--- src/rtl/miner_pkg.sv ---
// Shared constants and types for the miner CSR master.
// CSR map, control/status bit positions and FSM state encoding.
package miner_pkg;

  localparam int MESSAGE_SIZE = 608;
  localparam int TARGET_SIZE  = 256;

  localparam logic [4:0] CTRL_ADDR   = 5'd1;
  localparam logic [4:0] TARGET_BASE = 5'd2;
  localparam logic [4:0] MSG_BASE    = 5'd11;
  localparam logic [4:0] NONCE_ADDR  = 5'd30;
  localparam logic [4:0] STATUS_ADDR = 5'd31;

  localparam int CTRL_NEW_TARGET = 0;
  localparam int CTRL_NEW_MSG    = 1;
  localparam int STAT_FOUND      = 0;
  localparam int STAT_COMPLETE   = 1;

  typedef enum logic [3:0] {
    S_IDLE,
    S_WR_TGT,
    S_WR_MSG,
    S_CTRL_SET,
    S_CTRL_CLR,
    S_WAIT,
    S_POLL,
    S_CAP,
    S_RD_NONCE,
    S_CAP_N,
    S_DONE
  } state_e;

endpackage

--- src/rtl/csr_poll_timer.sv ---
// Loadable down-counter pacing status reads of the CSR slave.
// zero_o is high while the count is 0; the count holds at 0.
module csr_poll_timer #(
  parameter int W = 16
) (
  input  logic         clk,
  input  logic         n_rst,
  input  logic         load_i,
  input  logic         en_i,
  input  logic [W-1:0] value_i,
  output logic         zero_o
);

  logic [W-1:0] cnt_q;

  // load has priority over counting down
  always_ff @(posedge clk or negedge n_rst) begin
    if (!n_rst) begin
      cnt_q <= '0;
    end else if (load_i) begin
      cnt_q <= value_i;
    end else if (en_i && (cnt_q != '0)) begin
      cnt_q <= cnt_q - 1'b1;
    end
  end

  assign zero_o = (cnt_q == '0);

endmodule

--- src/rtl/miner_csr_master.sv ---
// Avalon-MM master writing a mining job into the CSR slave and polling it.
// Optional abort on timeout: define MINER_CSR_MASTER_TIMEOUT_EN.
module miner_csr_master
  import miner_pkg::*;
#(
  parameter int NUM_TARGET_WORDS = 8,
  parameter int NUM_MSG_WORDS    = 19,
  parameter int POLL_INTERVAL    = 16,
  parameter int TIMEOUT_CYCLES   = 2**24
) (
  input  logic                    clk,
  input  logic                    n_rst,
  input  logic                    job_valid,
  output logic                    job_ready,
  input  logic                    job_load_target,
  input  logic [TARGET_SIZE-1:0]  job_target,
  input  logic [MESSAGE_SIZE-1:0] job_msg,
  output logic                    res_valid,
  output logic                    res_found,
  output logic                    res_timeout,
  output logic [31:0]             res_nonce,
  output logic [4:0]              m_address,
  output logic [31:0]             m_writedata,
  output logic                    m_write,
  output logic                    m_read,
  output logic                    m_chipselect,
  input  logic [31:0]             m_readdata
);

  localparam logic [4:0]  TGT_LAST  = 5'(NUM_TARGET_WORDS - 1);
  localparam logic [4:0]  MSG_LAST  = 5'(NUM_MSG_WORDS - 1);
  // WAIT spends exactly POLL_INTERVAL cycles: counts LOAD..0
  localparam logic [15:0] POLL_LOAD = 16'(POLL_INTERVAL - 1);

  state_e                  state_q, state_d;
  logic [4:0]              idx_q, idx_d;
  logic [TARGET_SIZE-1:0]  tgt_q, tgt_d;
  logic [MESSAGE_SIZE-1:0] msg_q, msg_d;
  logic                    lt_q, lt_d;
  logic                    found_q, found_d;
  logic                    tout_q, tout_d;
  logic [31:0]             nonce_q, nonce_d;
  logic                    tmr_load, tmr_en, tmr_zero;
  logic                    tout_hit;
  logic                    polling;

  assign polling = (state_q == S_WAIT) || (state_q == S_POLL) ||
                   (state_q == S_CAP);

`ifdef MINER_CSR_MASTER_TIMEOUT_EN
  logic [31:0] tcnt_q;

  // cycles elapsed since the control clear write
  always_ff @(posedge clk or negedge n_rst) begin
    if (!n_rst) begin
      tcnt_q <= '0;
    end else if (state_q == S_CTRL_CLR) begin
      tcnt_q <= 32'd1;
    end else if (polling && !tout_hit) begin
      tcnt_q <= tcnt_q + 32'd1;
    end
  end

  assign tout_hit = polling && (tcnt_q >= 32'(TIMEOUT_CYCLES));
`else
  assign tout_hit = 1'b0;
`endif

  csr_poll_timer #(.W(16)) u_timer (
    .clk     (clk),
    .n_rst   (n_rst),
    .load_i  (tmr_load),
    .en_i    (tmr_en),
    .value_i (POLL_LOAD),
    .zero_o  (tmr_zero)
  );

  // next-state, bus strobes and result capture
  always_comb begin
    state_d     = state_q;
    idx_d       = idx_q;
    tgt_d       = tgt_q;
    msg_d       = msg_q;
    lt_d        = lt_q;
    found_d     = found_q;
    tout_d      = tout_q;
    nonce_d     = nonce_q;
    tmr_load    = 1'b0;
    tmr_en      = 1'b0;
    job_ready   = 1'b0;
    res_valid   = 1'b0;
    m_address   = '0;
    m_writedata = '0;
    m_write     = 1'b0;
    m_read      = 1'b0;
    unique case (state_q)
      S_IDLE: begin
        job_ready = 1'b1;
        if (job_valid) begin
          tgt_d   = job_target;
          msg_d   = job_msg;
          lt_d    = job_load_target;
          idx_d   = '0;
          state_d = job_load_target ? S_WR_TGT : S_WR_MSG;
        end
      end
      S_WR_TGT: begin
        m_write     = 1'b1;
        m_address   = TARGET_BASE + idx_q;
        m_writedata = tgt_q[31:0];
        tgt_d       = tgt_q >> 32;
        if (idx_q == TGT_LAST) begin
          idx_d   = '0;
          state_d = S_WR_MSG;
        end else begin
          idx_d = idx_q + 5'd1;
        end
      end
      S_WR_MSG: begin
        m_write     = 1'b1;
        m_address   = MSG_BASE + idx_q;
        m_writedata = msg_q[31:0];
        msg_d       = msg_q >> 32;
        if (idx_q == MSG_LAST) begin
          state_d = S_CTRL_SET;
        end else begin
          idx_d = idx_q + 5'd1;
        end
      end
      S_CTRL_SET: begin
        m_write     = 1'b1;
        m_address   = CTRL_ADDR;
        m_writedata = {30'b0, 1'b1, lt_q};
        state_d     = S_CTRL_CLR;
      end
      S_CTRL_CLR: begin
        m_write  = 1'b1;
        m_address = CTRL_ADDR;
        tmr_load = 1'b1;
        state_d  = S_WAIT;
      end
      S_WAIT: begin
        if (tout_hit) begin
          state_d = S_DONE;
        end else if (tmr_zero) begin
          state_d = S_POLL;
        end else begin
          tmr_en = 1'b1;
        end
      end
      S_POLL: begin
        m_read    = 1'b1;
        m_address = STATUS_ADDR;
        state_d   = tout_hit ? S_DONE : S_CAP;
      end
      S_CAP: begin
        if (m_readdata[STAT_COMPLETE]) begin
          if (m_readdata[STAT_FOUND]) begin
            state_d = S_RD_NONCE;
          end else begin
            found_d = 1'b0;
            tout_d  = 1'b0;
            nonce_d = '0;
            state_d = S_DONE;
          end
        end else if (tout_hit) begin
          state_d = S_DONE;
        end else begin
          tmr_load = 1'b1;
          state_d  = S_WAIT;
        end
      end
      S_RD_NONCE: begin
        m_read    = 1'b1;
        m_address = NONCE_ADDR;
        state_d   = S_CAP_N;
      end
      S_CAP_N: begin
        found_d = 1'b1;
        tout_d  = 1'b0;
        nonce_d = m_readdata;
        state_d = S_DONE;
      end
      S_DONE: begin
        res_valid = 1'b1;
        state_d   = S_IDLE;
      end
      default: state_d = S_IDLE;
    endcase
    // a timeout abandons the job with an empty result
    if (tout_hit && !(state_q == S_CAP && m_readdata[STAT_COMPLETE])) begin
      found_d = 1'b0;
      tout_d  = 1'b1;
      nonce_d = '0;
    end
  end

  assign m_chipselect = m_write | m_read;
  assign res_found    = found_q;
  assign res_timeout  = tout_q;
  assign res_nonce    = nonce_q;

  // state and datapath registers
  always_ff @(posedge clk or negedge n_rst) begin
    if (!n_rst) begin
      state_q <= S_IDLE;
      idx_q   <= '0;
      tgt_q   <= '0;
      msg_q   <= '0;
      lt_q    <= 1'b0;
      found_q <= 1'b0;
      tout_q  <= 1'b0;
      nonce_q <= '0;
    end else begin
      state_q <= state_d;
      idx_q   <= idx_d;
      tgt_q   <= tgt_d;
      msg_q   <= msg_d;
      lt_q    <= lt_d;
      found_q <= found_d;
      tout_q  <= tout_d;
      nonce_q <= nonce_d;
    end
  end

endmodule

--- config.mk ---
export PLATFORM = asap7
export DESIGN_NAME = miner_csr_master
export DESIGN_NICKNAME = d
export VERILOG_FILES = /design/src/rtl/miner_pkg.sv /design/src/rtl/csr_poll_timer.sv /design/src/rtl/miner_csr_master.sv
export SDC_FILE = /design/constraint.sdc
export NUM_CORES = 2
export LEC_CHECK = 0
export BUFFER_PORTS_ARGS = -buffer_cell BUFx4_ASAP7_75t_R
export CORE_MARGIN = 0.5
export CORE_UTILIZATION = 32
export CORNER = TC
export DETAILED_ROUTE_END_ITERATION = 10
export SYNTH_ARGS = -nofsm -noshare
export SYNTH_HDL_FRONTEND = slang
export SYNTH_SLANG_ARGS = --single-unit
--- constraint.sdc ---
# times in ps, capacitances in fF
create_clock -name clk -period 285 [get_ports clk]
set_input_delay 14.25 -clock clk [delete_from_list [all_inputs] [get_ports clk]]
set_output_delay 14.25 -clock clk [all_outputs]
set_load 0.5 [all_outputs]
-- After elaboration in Yosys (flattened, before gate mapping)
Cells that the tools add are included.
- register bits after elaboration: 924
- output and inout port bits: 76
- word-level logic and storage cells: 86
- input bits: 900
- mux-type cells: 35
- reduce and logical (&&, ||, !) cells: 18
- bitwise logic cells: 1
- eq/ne operators: 19
- $add $sub $neg: 4
- operator list (kind ; number):
    608-bit case mux with 2 select lines ; 1
    608-bit 2-to-1 mux ; 1
    256-bit case mux with 2 select lines ; 1
    256-bit 2-to-1 mux ; 1
    32-bit case mux with 3 select lines ; 1
    32-bit 2-to-1 mux ; 2
    32-bit case mux with 2 select lines ; 1
    4-bit case mux with 10 select lines ; 1
    16-bit 2-to-1 mux ; 2
    5-bit case mux with 5 select lines ; 1
    4-bit 2-to-1 mux ; 5
    4-bit by 3-bit equality test with 1-bit output (second input constant) ; 4
    16-bit logical NOT ; 1
    16-bit nonzero test ; 1
    16-bit by 1-bit subtractor with 16-bit output (second input constant) ; 1
    5-bit 2-to-1 mux ; 3
    5-bit case mux with 3 select lines ; 1
    2-bit inequality test (second input constant) ; 7
    4-bit equality test (second input constant) ; 3
    1-bit 2-to-1 mux ; 9
    4-bit by 2-bit equality test with 1-bit output (second input constant) ; 2
    2-bit nonzero test ; 4
    1-bit case mux with 2 select lines ; 3
    2-bit AND reduction ; 3
    15 further kinds ; 18

-- Depth between registers and ports, before layout
- depth after elaboration: 6
- gate-level depth with buffers: 10
- depth with buffers taken out: 5

-- Modules after synthesis
From an unflattened synthesis, not the netlist that was laid out.
- cell total of the unflattened synthesis: 4248
- area, all modules: 688.453 um2
- by module, submodules not included (module ; times used ; cells an instance ; seq. area each (um2) ; area each (um2)):
    miner_csr_master ; 1 ; 4123 ; 343.826 ; 669.018
    csr_poll_timer ; 1 ; 125 ; 6.065 ; 19.435

-- Worst setup path before layout
No wires, ideal clock.
- kind: register to register
- start: register state_q[3]
- end: register msg_q[525]
- stages on the path, launching flop included: 10
- required time: 259.2 ps
- arrival time: 278.3 ps
- path buffers: 4
- path slack: -19.1 ps
- setup time: 25.8 ps
- period minus slack after synthesis: 304.1 ps
- cells stage by stage: DFFASRHQNx1 -> NAND2x2 -> OR3x1 -> BUFx4f -> BUFx6f -> BUFx12f -> BUFx6f -> NAND2x1 -> OA211x2 -> AOI21x1
- longest elaborated chain between the ends: 3
- elaborated cells between the ends (all ways): 6
- those cells by class: eq/ne: 2; mux: 1; reduce/logical: 3
- ends and longest elaborated chain (what ; RTL line ; RTL):
    start: declaration ; miner_csr_master.sv:35 ; state_e state_q, state_d;
    start signal: assignment ; miner_csr_master.sv:215 ; state_q <= state_d;
    4-bit by 2-bit equality test with 1-bit output / 4-bit logical NOT (equally long branches) ; miner_csr_master.sv:96 ; unique case (state_q)
    2-bit nonzero test (no line) / 2-bit inequality test (equally long branches) ; -- ;
    2-bit AND reduction (no line) ; -- ;
    end signal: assignment ; miner_csr_master.sv:218 ; msg_q <= msg_d;
    end: declaration ; miner_csr_master.sv:38 ; logic [MESSAGE_SIZE-1:0] msg_q, msg_d;
Several ways; a longest one is shown, not always the timed one.
A chain may end at the register's enable or synchronous reset.

-- Worst setup path in the final report
- start: register state_q[0]
- end: register msg_q[553]
The elaborated chain is that of the path after synthesis.

==> qor.csv <==
metric,value,unit
hold_slack,5.70,ps
htree_num_levels,2,
cts.sinks,923,
syn_inst,4166,
clk_latency,99,ps
hpwl,16200,µm
wl_m3,13100,µm
mostFrequentLayoutCells,"BUFx2, BUFx4, DFFASRHQNx1, TIEHIx1, OA211x2",
routedWlPerCell,2.70,µm
dpl_cell_area,836,µm²
slew_viol_final,0,
fillerInstances,8796,
stdcell_area,1110,µm²
place.gp.congestion,0.606,
row_count,170,
io_buffers,974,
grt_pass1_wl,32200,µm
fp.dieH,47.0,µm
dieArea,2210,µm²
cts_tree,built,
yosys_warnings,1,
critical_path_class,flip-flop to flip-flop,
utilization,0.528,
initial_core_util,0.321,
clockBufferDepth,3,
area_growth,64.3,%
dr_wl_m4,2950,µm
finalCritPeriodShare,1.33,
dp_slack,-53.1,ps
power.leakage,926,nW
die_w,47.0,µm
start_kind,flip-flop,
min_path_type,input pin to flip-flop,
yosysSeqAreaShare,0.516,
tightestPinTransition,275,ps
hold_viol,0,
arrival,464,ps
ys_seq_elements,923,
crit_start,state_q[0],
core-area,2110,µm²
seq_power_share,0.304,
diodes,0,
power_frac_comb,0.436,
cp-end-kind,flip-flop,
final_cell_count_no_fill,9368,
skew,11.9,ps
syn_avg_cell_area,0.163,µm²
grtUsageTotal,0.117,
vias_per_cell,7.22,
crit_path_max_fanout,9,
fmax,2.63,GHz
numCtsBuffers,53,
clk_pin_slew_worst_paths,17,ps
power.density,12200,nW/µm²
netlist_area,679,µm²
critical_path_required,369,ps
nets,9803,
rsz0062_at_grt,yes,
clkPwrFrac,0.260,
post-route-min-period,380,ps
drc,0,
antenna_left,0,
ys_types,34,
final_common_cell,BUFx2,
switching_power,4.70,mW
power.share.switching,0.346,
dp.cells,6387,
rr_startpoint,state_q[0],
finalSetupTns,-61982,ps
total_power,13.6,mW
violations,setup timing,
wl_m2,8210,µm
grt_max_degree,97,
regToRegSetupSlack,-95,ps
vias,67622,
firstDrtPassIters,4,
wirelength,25300,µm
status,finished with violations,
reg2reg_to,msg_q[553],
drv_cap,0,
reg2reg_depth,13,
worst_slack,-94.6,ps
p_int,8.88,mW
final-setup-viol-count,961,
max_slew_margin,0.141,
peakVddDrop,0.00680,V
drive_above_1_share,0.581,
critical_path.endpoint,msg_q[553],
grt_remaining_overflow,0,
grt_pass1_vias,53507,
io_pins,976,
drt-initial-drc-count,1866,
clockRootBuffer,BUFx16f,
worst min path at each step:
| stage | start | endpoint | cells past startpoint |
|---|---|---|---|
| after floorplan | n_rst | idx_q[0] | 0 |
| after global placement | n_rst | msg_q[389] | 1 |
| after detailed placement | n_rst | msg_q[389] | 1 |
| after CTS | job_msg[91] | msg_q[91] | 4 |
| after global routing | job_msg[227] | msg_q[227] | 6 |
| final | job_msg[274] | msg_q[274] | 6 |
cells by family (layout without fill, tap and decap cells):
group	Yosys count	after routing	share of synthesized area
buf+inv	523	4376	0.0556
simple gates	923	924	0.120
compound gates	1778	1778	0.305
flops	923	923	0.516
xor+xnor	17	17	0.00402
other cells	2	924	0.000129
routing by layer:
metal | global-route usage | vias up | part of all wire
M4 | 0.0306 | 980 | 0.12
M3 | 0.240 | 5992 | 0.52
M5 | 0.0290 | 6 | 0.041
M6 | 0.000141 | 4 | 0
M7 | 0 | - | 0.00028
M2 | 0.274 | 37223 | 0.32
M1 | - | 23417 | -
cell usage after synthesis (all sizes together):
library cell,instances,area share
OA211,808,0.14
AO221,4,0.00086
XNOR2,15,0.0035
OA22,1,0.00021
NOR2,11,0.0014
OAI22,31,0.0067
AND4,8,0.0012
DFFASRHQN,923,0.52
TIEHI,1,0.000064
BUF,406,0.048
NAND3,1,0.00024
AND5,3,0.00052
AND2,18,0.0023
OR2,3,0.00039
NAND2,819,0.11
AO32,66,0.011
INV,117,0.0076
OA21,8,0.0012
OR3,8,0.0010
TIELO,1,0.000064
XOR2,2,0.00047
AOI21,806,0.14
AND3,45,0.0058
AOI221,1,0.00030
OR4,4,0.00060
AO21,51,0.0066
OR5,3,0.00052
OAI21,2,0.00034
worst max-delay path, stage by stage (launching register included):
cell and delay [ps]:
DFFASRHQNx1 71, NAND2x2 14, OR3x4 58, BUFx6f 24, BUFx12f 18, BUFx6f 17
BUFx12f 17, BUFx6f 23, BUFx12f 20, BUFx6f 20, BUFx12f 19, NAND2x1 13
OA211x2 31, AOI21x1 11
state kept, by name, summed over array words and instances, names as in the netlist:
| register | cells |
|---|---|
| lt_q | 1 |
| tgt_q | 256 |
| res_found | 1 |
| state_q | 4 |
| res_nonce | 32 |
| u_timer.cnt_q | 16 |
| idx_q | 5 |
| msg_q | 608 |
final cells by class:
class | count | area, µm² | share of cell area
timing repair buffer | 4165 | 383 | 0.344
sequential | 923 | 350 | 0.314
multi-input combinational | 2719 | 296 | 0.265
tie | 924 | 40.4 | 0.0363
clock buffer | 78 | 26.5 | 0.0237
tap | 426 | 12.4 | 0.0111
inverter | 117 | 5.21 | 0.00467
clock inverter | 16 | 1.56 | 0.00140
power groups by stage:
stage,logic (mW),registers (mW),clock network (mW)
floorplan,3.23,4.06,0
global placement,4.24,4.18,0
detailed placement,4.28,4.19,0
CTS,5.18,4.12,3.53
global route,6.13,4.15,3.65
finish,5.92,4.13,3.53
what timing repair did:
item	CTS	global route
hold buffers	1327	1334
hold endpoints to repair	1698	890
pin swaps	79	56
gates cloned	68	46
setup endpoints to repair	930	960
setup buffers	77	53
(Power assumes the default switching activity.)
